`src/rtl/mem_fifo_loader_pkg.sv`:
```
// Shared definitions for the MAC-array fill stage.
//   DATA_WIDTH / MEM_WIDTH / NUM_ROWS : default geometry (8-bit elements,
//                                       64-bit memory words, 8 A rows)
//   loader_state_t                    : loader FSM state encoding
package mem_fifo_loader_pkg;

   localparam int DATA_WIDTH = 8;
   localparam int MEM_WIDTH  = 64;
   localparam int NUM_ROWS   = 8;

   typedef enum logic [2:0] {
      IDLE,
      REQ,
      WAIT,
      SHIFT,
      DONE
   } loader_state_t;

endpackage

```
`src/rtl/mem_fifo_loader_serializer.sv`:
```
// word_serializer: holds one memory word and emits it one element at a time,
// least-significant element first.
//   clk, rst : clock and synchronous active-high reset
//   load     : capture din and restart at element 0
//   din      : MEM_WIDTH-bit word to serialize
//   active   : the owner wants to emit an element this cycle
//   stall    : the downstream target cannot accept; hold the current element
//   dout     : current element (low DATA_WIDTH bits of the shift register)
//   valid    : element is being handed over this cycle (active & ~stall)
//   last     : current element is the final one of the word
module word_serializer #(
   parameter int DATA_WIDTH = 8,
   parameter int MEM_WIDTH  = 64
) (
   input  logic                  clk,
   input  logic                  rst,
   input  logic                  load,
   input  logic [MEM_WIDTH-1:0]  din,
   input  logic                  active,
   input  logic                  stall,
   output logic [DATA_WIDTH-1:0] dout,
   output logic                  valid,
   output logic                  last
);

   localparam int NELEM = MEM_WIDTH / DATA_WIDTH;
   localparam int IDX_W = (NELEM > 1) ? $clog2(NELEM) : 1;

   logic [MEM_WIDTH-1:0] shreg;
   logic [IDX_W-1:0]     elem_idx;

   assign valid = active & ~stall;
   assign last  = (elem_idx == IDX_W'(NELEM - 1));
   assign dout  = shreg[DATA_WIDTH-1:0];

   // Shifting in zeros leaves the register clear once a word is drained,
   // so the shared FIFO data bus idles at zero between words.
   always_ff @(posedge clk) begin
      if (rst) begin
         shreg    <= '0;
         elem_idx <= '0;
      end else if (load) begin
         shreg    <= din;
         elem_idx <= '0;
      end else if (valid) begin
         shreg    <= shreg >> DATA_WIDTH;
         elem_idx <= last ? '0 : elem_idx + 1'b1;
      end
   end

endmodule

```
`src/rtl/mem_fifo_loader.sv`:
```
// mem_fifo_loader: fills the MAC array input FIFOs from memory. Reads
// NUM_ROWS+1 words over an Avalon-MM read port (word 0 = B vector,
// words 1..NUM_ROWS = A rows) and writes each word byte-by-byte into its FIFO.
//   clk, rst           : clock, synchronous active-high reset
//   start              : pulse; starts a load from IDLE or DONE
//   address, read      : Avalon read request (word address)
//   readdata           : Avalon read data, qualified by readdatavalid
//   waitrequest        : Avalon stall, request held while high
//   fifo_data          : byte shared by all FIFO write ports
//   wrreq_b, wrreq_a   : write strobes for the B FIFO and the A FIFOs
//   wrfull_b, wrfull_a : FIFO full flags
//   busy, done         : load in progress / load complete (level)
module mem_fifo_loader #(
   parameter int          DATA_WIDTH = mem_fifo_loader_pkg::DATA_WIDTH,
   parameter int          MEM_WIDTH  = mem_fifo_loader_pkg::MEM_WIDTH,
   parameter int          NUM_ROWS   = mem_fifo_loader_pkg::NUM_ROWS,
   parameter logic [31:0] BASE_ADDR  = 32'd0
) (
   input  logic                  clk,
   input  logic                  rst,
   input  logic                  start,
   output logic [31:0]           address,
   output logic                  read,
   input  logic [MEM_WIDTH-1:0]  readdata,
   input  logic                  readdatavalid,
   input  logic                  waitrequest,
   output logic [DATA_WIDTH-1:0] fifo_data,
   output logic                  wrreq_b,
   output logic [NUM_ROWS-1:0]   wrreq_a,
   input  logic                  wrfull_b,
   input  logic [NUM_ROWS-1:0]   wrfull_a,
   output logic                  busy,
   output logic                  done
);

   import mem_fifo_loader_pkg::*;

   localparam int WIDX_W = $clog2(NUM_ROWS + 1);

   loader_state_t     state, state_nxt;
   logic [WIDX_W-1:0] word_idx;
   logic              tgt_full;
   logic              ser_load;
   logic              ser_valid;
   logic              ser_last;
   logic              word_end;
   logic              final_word;
   logic              can_start;

   assign can_start  = (state == IDLE) || (state == DONE);
   assign word_end   = ser_valid & ser_last;
   assign final_word = (word_idx == WIDX_W'(NUM_ROWS));
   assign ser_load   = (state == WAIT) & readdatavalid;

   // Only the FIFO that the current word is headed for can stall the shift.
   always_comb begin
      tgt_full = wrfull_b;
      for (int r = 0; r < NUM_ROWS; r++) begin
         if (word_idx == WIDX_W'(r + 1)) tgt_full = wrfull_a[r];
      end
   end

   word_serializer #(
      .DATA_WIDTH (DATA_WIDTH),
      .MEM_WIDTH  (MEM_WIDTH)
   ) u_ser (
      .clk    (clk),
      .rst    (rst),
      .load   (ser_load),
      .din    (readdata),
      .active (state == SHIFT),
      .stall  (tgt_full),
      .dout   (fifo_data),
      .valid  (ser_valid),
      .last   (ser_last)
   );

   // One-hot strobe decode: word 0 feeds B, word r+1 feeds A FIFO r.
   always_comb begin
      wrreq_b = 1'b0;
      wrreq_a = '0;
      if (word_idx == '0) wrreq_b = ser_valid;
      for (int r = 0; r < NUM_ROWS; r++) begin
         if (word_idx == WIDX_W'(r + 1)) wrreq_a[r] = ser_valid;
      end
   end

   always_ff @(posedge clk) begin
      if (rst) begin
         state    <= IDLE;
         word_idx <= '0;
      end else begin
         state <= state_nxt;
         if (can_start && start) begin
            word_idx <= '0;
         end else if (word_end && !final_word) begin
            word_idx <= word_idx + 1'b1;
         end
      end
   end

   // read and address come straight from the state, so they stay stable for
   // as long as waitrequest holds the FSM in REQ.
   always_comb begin
      state_nxt = state;
      read      = 1'b0;
      address   = '0;
      busy      = 1'b0;
      done      = 1'b0;
      case (state)
         IDLE: begin
            if (start) state_nxt = REQ;
         end
         REQ: begin
            busy    = 1'b1;
            read    = 1'b1;
            address = BASE_ADDR + 32'(word_idx);
            if (!waitrequest) state_nxt = WAIT;
         end
         WAIT: begin
            busy = 1'b1;
            if (readdatavalid) state_nxt = SHIFT;
         end
         SHIFT: begin
            busy = 1'b1;
            if (word_end) state_nxt = final_word ? DONE : REQ;
         end
         DONE: begin
            done = 1'b1;
            if (start) state_nxt = REQ;
         end
         default: state_nxt = IDLE;
      endcase
   end

endmodule

```
`config.mk`:
```
export PLATFORM = ihp-sg13g2
export DESIGN_NAME = mem_fifo_loader
export DESIGN_NICKNAME = d
export VERILOG_FILES = /design/src/rtl/mem_fifo_loader_pkg.sv /design/src/rtl/mem_fifo_loader_serializer.sv /design/src/rtl/mem_fifo_loader.sv
export SDC_FILE = /design/constraint.sdc
export NUM_CORES = 1
export LEC_CHECK = 0
export ABC_AREA = 1
export BUFFER_PORTS_ARGS = -buffer_cell sg13g2_buf_4
export CORE_ASPECT_RATIO = 1.25
export CORE_MARGIN = 25
export CORE_UTILIZATION = 25
export DETAILED_ROUTE_END_ITERATION = 10
export SYNTH_ARGS = -nofsm -noshare
export SYNTH_HDL_FRONTEND = slang
export SYNTH_HIERARCHICAL = 1
export SYNTH_SLANG_ARGS = --single-unit
```
`constraint.sdc`:
```
create_clock -name clk -period 2.3 [get_ports clk]
set_input_delay 0.46 -clock clk [delete_from_list [all_inputs] [get_ports clk]]
set_output_delay 0.46 -clock clk [all_outputs]
set_load 0.01 [all_outputs]
```
* Yosys cells after proc, flatten, opt, wreduce, memory -nomap -nowiden *
Index checks and enable logic that the tools add are counted.

storage, ports and cells
  register bits after elaboration = 74
  output and inout bits = 52

operators by class
  $add $sub $neg = 2
  equality and inequality tests = 17
  mux-type cells = 30
  bitwise operators = 4
  reductions and logical operators = 12

operators with widths
  operator                                              count
  2-to-1 mux 64 bit                                     2
  2-to-1 mux 1 bit                                      20
  2-to-1 mux 3 bit                                      6
  equality test 4 x 3 -> 1 bit (second input constant)  4
  one-hot mux 3 bit (4 select lines)                    1
  equality test 4 x 2 -> 1 bit (second input constant)  2
  equality test 3 x 2 -> 1 bit (second input constant)  2
  equality test 3 bit (second input constant)           2
  != test 2 bit (second input constant)                 3
  OR reduction 2 bit                                    3
  adder 4 x 1 -> 4 bit (second input constant)          1
  equality test 4 x 1 -> 1 bit (second input constant)  1
  equality test 4 bit (second input constant)           1
  zero test 4 bit                                       1
  2-to-1 mux 4 bit                                      1
  AND reduction 4 bit                                   1
  adder 3 x 1 -> 3 bit (second input constant)          1
  bitwise AND 1 bit                                     3
  equality test 3 x 1 -> 1 bit (second input constant)  1
  zero test 3 bit                                       1
  OR reduction 3 bit                                    1
  logical AND 1 bit                                     2
  != test 2 x 1 -> 1 bit (second input constant)        1
  nonzero test 2 bit                                    1
  3 further kinds                                       3

* Depth between registers and ports, before layout *
Gate-level depths: netlist of run 1.

  depth in word-level cells = 14
  gate-level depth with buffers = 23
  mapped depth without buffers = 22

* By module *
The synthesis of run 1 kept the hierarchy.

modules (own cells, without submodules)
  module           times used  cells an instance  area each (um^2)
  word_serializer  1           495                7188.7
  mem_fifo_loader  1           145                1444.2

* Worst setup path before layout of run 1 *
Ideal clock, no wire load.

  path kind = input port to output port
  start = input wrfull_a[0]
  end = output wrreq_a[3]
  arrival time = 1410 ps
  required time = 1840 ps
  path slack = 430 ps
  stages = 16
  path buffers = 1
  cell sequence = nand3_1 -> nand3_1 -> nand2_1 -> nand2_2 -> nand2_2 -> nand2_2 -> nand2_2 -> nand2_2 -> nand2_2 -> nand2_2 -> inv_4 -> nand2_2 -> buf_8 -> inv_1 -> inv_1 -> nor3_1

on the way
  word-level cells in the longest chain between the ends = 11

ends and longest elaborated chain
  element                         RTL line                          RTL
  start: declaration              mem_fifo_loader.sv:31             input logic [NUM_ROWS-1:0] wrfull_a,
  2-to-1 mux 1 bit (8 in series)  mem_fifo_loader.sv:59             if (word_idx == WIDX_W'(r + 1)) tgt_full = wrfull_a[r];
  net tgt_full                    mem_fifo_loader.sv:42             logic tgt_full;
  NOT 1 bit                       mem_fifo_loader_serializer.sv:32  assign valid = active & ~stall;
  bitwise AND 1 bit               mem_fifo_loader_serializer.sv:32
  net ser_valid                   mem_fifo_loader.sv:44             logic ser_valid;
  2-to-1 mux 1 bit                mem_fifo_loader.sv:84             if (word_idx == WIDX_W'(r + 1)) wrreq_a[r] = ser_valid;
  end: declaration                mem_fifo_loader.sv:29             output logic [NUM_ROWS-1:0] wrreq_a,

The timed path passes the listed nets, and every way through them passes these cells.

* Worst setup path after layout of run 1 *
  start = register word_idx[2]
  end = output wrreq_a[5]

on the way
  word-level cells in the longest chain between the ends = 12

ends and longest elaborated chain
  element                         RTL line                          RTL
  start: declaration              mem_fifo_loader.sv:41             logic [WIDX_W-1:0] word_idx;
  start signal: assignment        mem_fifo_loader.sv:97             word_idx <= word_idx + 1'b1;
  equality test 4 x 1 -> 1 bit    mem_fifo_loader.sv:59
  2-to-1 mux 1 bit (7 in series)  mem_fifo_loader.sv:59
  2-to-1 mux 1 bit (*)            mem_fifo_loader.sv:59
  net tgt_full                    mem_fifo_loader.sv:42
  NOT 1 bit (*)                   mem_fifo_loader_serializer.sv:32
  bitwise AND 1 bit (*)           mem_fifo_loader_serializer.sv:32
  net ser_valid                   mem_fifo_loader.sv:44
  2-to-1 mux 1 bit (*)            mem_fifo_loader.sv:84

Mark *: on every way through the listed nets, which the timed path passes. The rest lies on a longest branch.

==> qor.csv, run 1 <==
metric,value,unit
status,"complete, but fails checks",
failing checks,fanout limit,
drt first pass iters,4,
Tap Count,0,
clk slew on worst S/H paths,30,ps
Reg2Reg Setup Slack,470,ps
share of post-route cells with drive strength above 1,0.214,
Metal4 Use GR,0,
Placement Rows,54,
Mean Syn Cell Area,13.5,um^2
hold crit path type,reg2reg,
number of remaining DRC errors,0,
Metal3 Use GR,0.0782,
largest net degree at the start of global routing,17,
Buffers on Ports,101,
via count,4189,
dominant cells by area after synthesis,"dfrbpq_1 (42%), nand2_1 (18%), a21oi_1 (7.9%), nand3_1 (5.5%), nand2_2 (5.0%)",
reg2reg path depth,19,
Arrival @ worst endpoint,1670,ps
CP startpoint,word_idx[2]$_SDFFE_PP0P_,
CTS Root Cell,buf_8,
gpl congestion,0.535,
max-fanout violation count,1,
gr usage total,0.0484,
critical path type,reg2out,
CTS tree,built,
First DRT Iteration DRCs,231,
post-layout min period,2130,ps
Setup WS post-layout,168,ps
initial antenna violation count,0,
Clock Tree Buf Depth,2,
worst-skew pair later-pin latency,290,ps
Die ar.,55700,um^2
Sw Ratio,0.228,
busiest layer in global routing,Metal2,
power density over the cells,364,nW/um^2
synth warn,4,
die width,216,um
vias in the first global route,4580,
"top cells by count, synth","nand2_1 (216), a21oi_1 (75), dfrbpq_1 (74), nand3_1 (52), buf_1 (44)",
"count leader, synth",nand2_1,
Metal4 Wirelength,405,um
sequential fraction of the synthesis area,0.420,
total CTS buffers,17,
Lkg Pwr,1460,nW
Vias per Instance,4.93,
DRT Metal2 WL,10.4,mm
Crit Reg-Reg Endpoint,u_ser/shreg[31]$_SDFFE_PP0P_,
grt ovf,0,
fin. max-slew vios,0,
switching pwr,0.000922,W
Max-Cap Viols,0,
final net count,924,
Yosys top cell by area,dfrbpq_1,
P&R area growth vs syn,28.5,%
CP Capture Type,output pin,
hpwl dp,16.6,mm
pre-CTS WS,257,ps
global-route wire length before repair,30.4,mm
core area,33800,um^2
FF-to-FF Start,word_idx[2]$_SDFFE_PP0P_,
Max IR drop VDD,10100,uV
clock skew,4.15,ps
routed wl Metal3,8.97,mm
final hold vios,0,
initial core utilization,0.255,
clock sinks,74,
Int Power,0.00312,W
Slew headroom,0.911,
Clk network pwr share,0.371,
Worst EP required,1840,ps
sequential share of power,0.459,
Final Setup Violations,0,
post-synthesis cell count,640,
PnR Total Power,0.00404,W
Final Util,0.328,
Yosys reg bits,74,
CP Max Fanout,6,
IO Pins,130,
routed length per instance,23.3,um
Yosys top cell area share,0.420,
fmax,0.469,GHz
fill cell count,2331,
Synth cell types,25,
combinational share of power,0.170,
main flop type after synthesis,dfrbpq_1,
end point of the critical path,wrreq_a[5],
Slew @ Worst Pin,224,ps
Metal2 usage,0.120,
final wirelength,19.8,mm
H-tree levels,4,
Tcrit/Tclk final,0.927,
antenna violation net count after detailed routing,0,
Setup crit start kind,register,
post-synthesis cell area,8630,um^2
# hold bufs at CTS,0,
Ant. Diodes,0,
Die Ht,258,um
## power by group through the flow
| stage | Sequential [W] | Combinational (W) | Clock (W) |
|---|---|---|---|
| after global placement | 0.00187 | 0.000693 | 0 |
| after global routing | 0.00186 | 0.000787 | 0.00159 |
| after CTS | 0.00185 | 0.000701 | 0.00153 |
| after floorplan | 0.00186 | 0.000623 | 0 |
| after detailed placement | 0.00187 | 0.000697 | 0 |
| final | 0.00185 | 0.000685 | 0.00150 |
## what timing repair did
action                     CTS  global route
setup endpoints to repair    0             8
resized for setup            0             6
setup buffers                0             2
## registers in the layout, summed over array words and instances, names as in the netlist
signal	flops
state	3
u_ser/elem_idx	3
u_ser/shreg	64
word_idx	4
## layout make-up
cell class,count,area (um^2),area share
Tie cell,102,740,0.0667
Clock buffer,17,749,0.0676
Multi-Input combinational cell,458,3820,0.344
Sequential cell,74,3630,0.327
Inverter,31,205,0.0185
Timing Repair Buffer,162,1920,0.173
Clock inverter,6,32.7,0.00294
## logic make-up (layout without fill, tap and decap cells)
kind of cell / after synthesis / after routing / share of synthesized area
DFF: 74 / 74 / 0.420
buffers and inverters: 105 / 216 / 0.137
and+or+nand+nor: 378 / 378 / 0.356
AOI/OAI and AO/OA: 80 / 80 / 0.0845
other: 3 / 102 / 0.00252
## per-stage QoR
stage	area [um^2]	hold slack, ps	cells	setup TNS [ps]
finish	11100	306	850	0
floorplan	9350	285	739	0
global route	11100	314	850	-14.1
detailed placement	10300	301	825	0
global placement	10300	298	825	0
CTS	11100	310	848	0
## metal layers
metal   up-vias  part of all wire
Metal1     2360                 -
Metal2     1787              0.53
Metal5        -                 0
Metal4        0             0.020
Metal3       42              0.45
## worst min-delay path by stage
stage                                             from                            to  slack [ps]  cells past startpoint
after CTS                 u_ser/shreg[19]$_SDFFE_PP0P_  u_ser/shreg[19]$_SDFFE_PP0P_         310                      2
after detailed placement  u_ser/shreg[19]$_SDFFE_PP0P_  u_ser/shreg[19]$_SDFFE_PP0P_         300                      2
after global placement    u_ser/shreg[31]$_SDFFE_PP0P_  u_ser/shreg[31]$_SDFFE_PP0P_         300                      2
after global routing                               rst  u_ser/shreg[49]$_SDFFE_PP0P_         310                      2
after floorplan            u_ser/shreg[0]$_SDFFE_PP0P_   u_ser/shreg[0]$_SDFFE_PP0P_         280                      2
final                     u_ser/shreg[35]$_SDFFE_PP0P_  u_ser/shreg[35]$_SDFFE_PP0P_         310                      2
## cell usage in the layout, fill, tap and decap left out
cell,netlist,routed
tiehi,2,74
nor2_2,6,6
dfrbpq_2,0,2
dfrbpq_1,74,72
buf_4,3,102
nor2_1,32,32
buf_2,9,1
and2_1,1,1
a22oi_1,2,2
nor3_2,2,3
inv_8,1,1
buf_16,5,16
inv_2,5,7
buf_1,44,59
nand2_2,40,41
tielo,1,28
nand2b_1,18,18
nor3_1,10,9
o21ai_1,3,3
inv_1,23,27
buf_8,13,1
inv_4,2,2
nand2_1,216,215
nor2b_1,1,1
a21oi_1,75,75
nand3_1,52,52
## critical path, stage by stage (launching register included)
cell	delay (ps)
dfrbpq_1	230
inv_2	70
nor2_2	70
inv_2	70
nor2_1	90
a21oi_1	90
nand2_2	50
nand2_2	40
nand2_2	30
nand2_2	40
nand2_2	30
nand2_2	60
inv_4	30
nand2_2	70
inv_2	80
inv_2	70
nor3_1	130
buf_4	130
(Power assumes the default switching activity.)
==> inputs of run 2 (changes only) <==
--- a/config.mk
+++ b/config.mk
@@ -9,8 +9,10 @@
 export BUFFER_PORTS_ARGS = -buffer_cell sg13g2_buf_4
 export CORE_ASPECT_RATIO = 1.25
 export CORE_MARGIN = 25
-export CORE_UTILIZATION = 25
+export CORE_UTILIZATION = 46
+export CTS_BUF_LIST = sg13g2_buf_8
 export DETAILED_ROUTE_END_ITERATION = 10
+export PLACE_DENSITY = 0.7
 export SYNTH_ARGS = -nofsm -noshare
 export SYNTH_HDL_FRONTEND = slang
 export SYNTH_HIERARCHICAL = 1
==> constraint.sdc (replaced) <==
create_clock -name clk -period 2.3 [get_ports clk]
set_input_delay 0.23 -clock clk [delete_from_list [all_inputs] [get_ports clk]]
set_output_delay 0.23 -clock clk [all_outputs]
set_load 0.01 [all_outputs]
==> run 2 against run 1 <==
Against the previous run: the run still ends with fanout limit unresolved; clock power shrank 40%; flip-flop and latch count unchanged; design area down 3.6%; clock skew about the same; combinational power down 1%; maximum frequency increased by 5.3%; utilization is 25 points higher; critical path type unchanged; largest cell class unchanged; largest power group unchanged.
==> qor.csv, run 2 (synthesis gave the netlist of run 1 again) <==
metric,value,unit
status,"complete, but fails checks",
failing checks,fanout limit,
antenna violation net count after detailed routing,0,
H-tree levels,4,
CP Max Fanout,7,
routed length per instance,20.7,um
Vias per Instance,4.96,
CTS Root Cell,buf_8,
DRT Metal2 WL,9.60,mm
vias in the first global route,4379,
IO Pins,130,
Largest regs,"u_ser/shreg x64, word_idx x4",
number of remaining DRC errors,0,
final hold vios,0,
CTS tree,built,
via count,4197,
Buffers on Ports,101,
Slew @ Worst Pin,413,ps
Ant. Diodes,0,
gpl congestion,0.541,
# hold bufs at CTS,0,
max FFs per register,64,
Max-Cap Viols,0,
hpwl dp,14.7,mm
P&R area growth vs syn,23.9,%
clk slew on worst S/H paths,30,ps
Final Setup Violations,0,
drt first pass iters,4,
Slew headroom,0.835,
fmax,0.494,GHz
RSZ-0062 raised after global routing,no,
Reg with most FFs,u_ser/shreg,
Tcrit/Tclk final,0.880,
clock skew,4.19,ps
critical path type,reg2out,
Tap Count,0,
worst-skew pair later-pin latency,230,ps
Lkg Pwr,523,nW
core area,18400,um^2
Die ar.,35100,um^2
die width,173,um
hold crit path type,in2reg,
initial core utilization,0.468,
post-CTS setup buffers,0,
share of post-route cells with drive strength above 1,0.207,
Arrival @ worst endpoint,1790,ps
initial antenna violation count,0,
Max IR drop VDD,9790,uV
Die Ht,203,um
Setup crit start kind,register,
grt ovf,0,
First DRT Iteration DRCs,247,
"commonest non-fill, non-tap cell in the layout",nand2_1,
Worst EP required,2070,ps
max-fanout violation count,1,
Clock Tree Buf Depth,2,
Final Util,0.580,
post-layout min period,2020,ps
routed wl Metal3,7.72,mm
setup_tns,0,ps
Metal4 Wirelength,181,um
CP Capture Type,output pin,
global-route wire length before repair,27.3,mm
power density over the cells,320,nW/um^2
# resized after CTS,0,
clock sinks,74,
total CTS buffers,17,
final wirelength,17.5,mm
most frequent cells in the layout,"nand2_1 (216), buf_4 (101), a21oi_1 (75)",
gr usage total,0.0679,
largest net degree at the start of global routing,17,
final net count,921,
Placement Rows,40,
fin. max-slew vios,0,
run 2: changes by cell type in the layout (fill, tap and decap cells not counted), sizes merged:
cell  change
buf       -3
run 2: area by class of cell:
class | instances | area (um^2)
Fill cell | 1108 | 7740
Multi-Input combinational cell | 458 | 3810
Sequential cell | 74 | 3630
Timing Repair Buffer | 159 | 1890
Tie cell | 102 | 740
Clock buffer | 17 | 401
Inverter | 31 | 201
Clock inverter | 6 | 32.7
run 2: worst max-delay path: stages, from the launching register on:
cell and delay [ps]:
dfrbpq_1 240, nand2_1 150, nor2_1 120, a21oi_1 60, nand2_1 50, nand2_2 50
nand2_2 30, nand2_2 50, nand2_2 30, nand2_2 50, nand2_2 30, nand2_2 60
inv_4 30, nand2_2 90, inv_1 130, inv_1 130, nor3_1 140, buf_4 130
run 2: final timing paths:
path                                     start                            to  slack, ps  cells past startpoint
setup / recovery      word_idx[1]$_SDFFE_PP0P_                    wrreq_a[3]        280                     17
hold / removal                    readdata[59]  u_ser/shreg[59]$_SDFFE_PP0P_        180                      3
setup reg to reg      word_idx[1]$_SDFFE_PP0P_         state[0]$_SDFFE_PP0P_        440                     20
hold reg to reg   u_ser/shreg[26]$_SDFFE_PP0P_  u_ser/shreg[26]$_SDFFE_PP0P_        310                      2
run 2: power breakdown:
group / switching [W] / internal, W
clock: 0.000348 / 0.000545
sequential: 0.0000303 / 0.00182
combinational: 0.000434 / 0.000241
total: 0.000812 / 0.00261
run 2: stage by stage:
step | hold WS [ps] | instance area (um^2) | power [W] | setup slack [ps] | cells
floorplan | 285 | 9350 | 0.00248 | 655 | 739
finish | 184 | 10700 | 0.00342 | 275 | 847
CTS | 166 | 10700 | 0.00344 | 251 | 847
detailed placement | 301 | 10300 | 0.00254 | 451 | 824
global placement | 298 | 10300 | 0.00253 | 514 | 824
global route | 171 | 10700 | 0.00358 | 52.4 | 847
run 2: layer usage:
layer | GRT usage | part of all wire
Metal2 | 0.172 | 0.55
Metal3 | 0.105 | 0.44
Metal4 | 0 | 0.010
Metal5 | 0 | 0
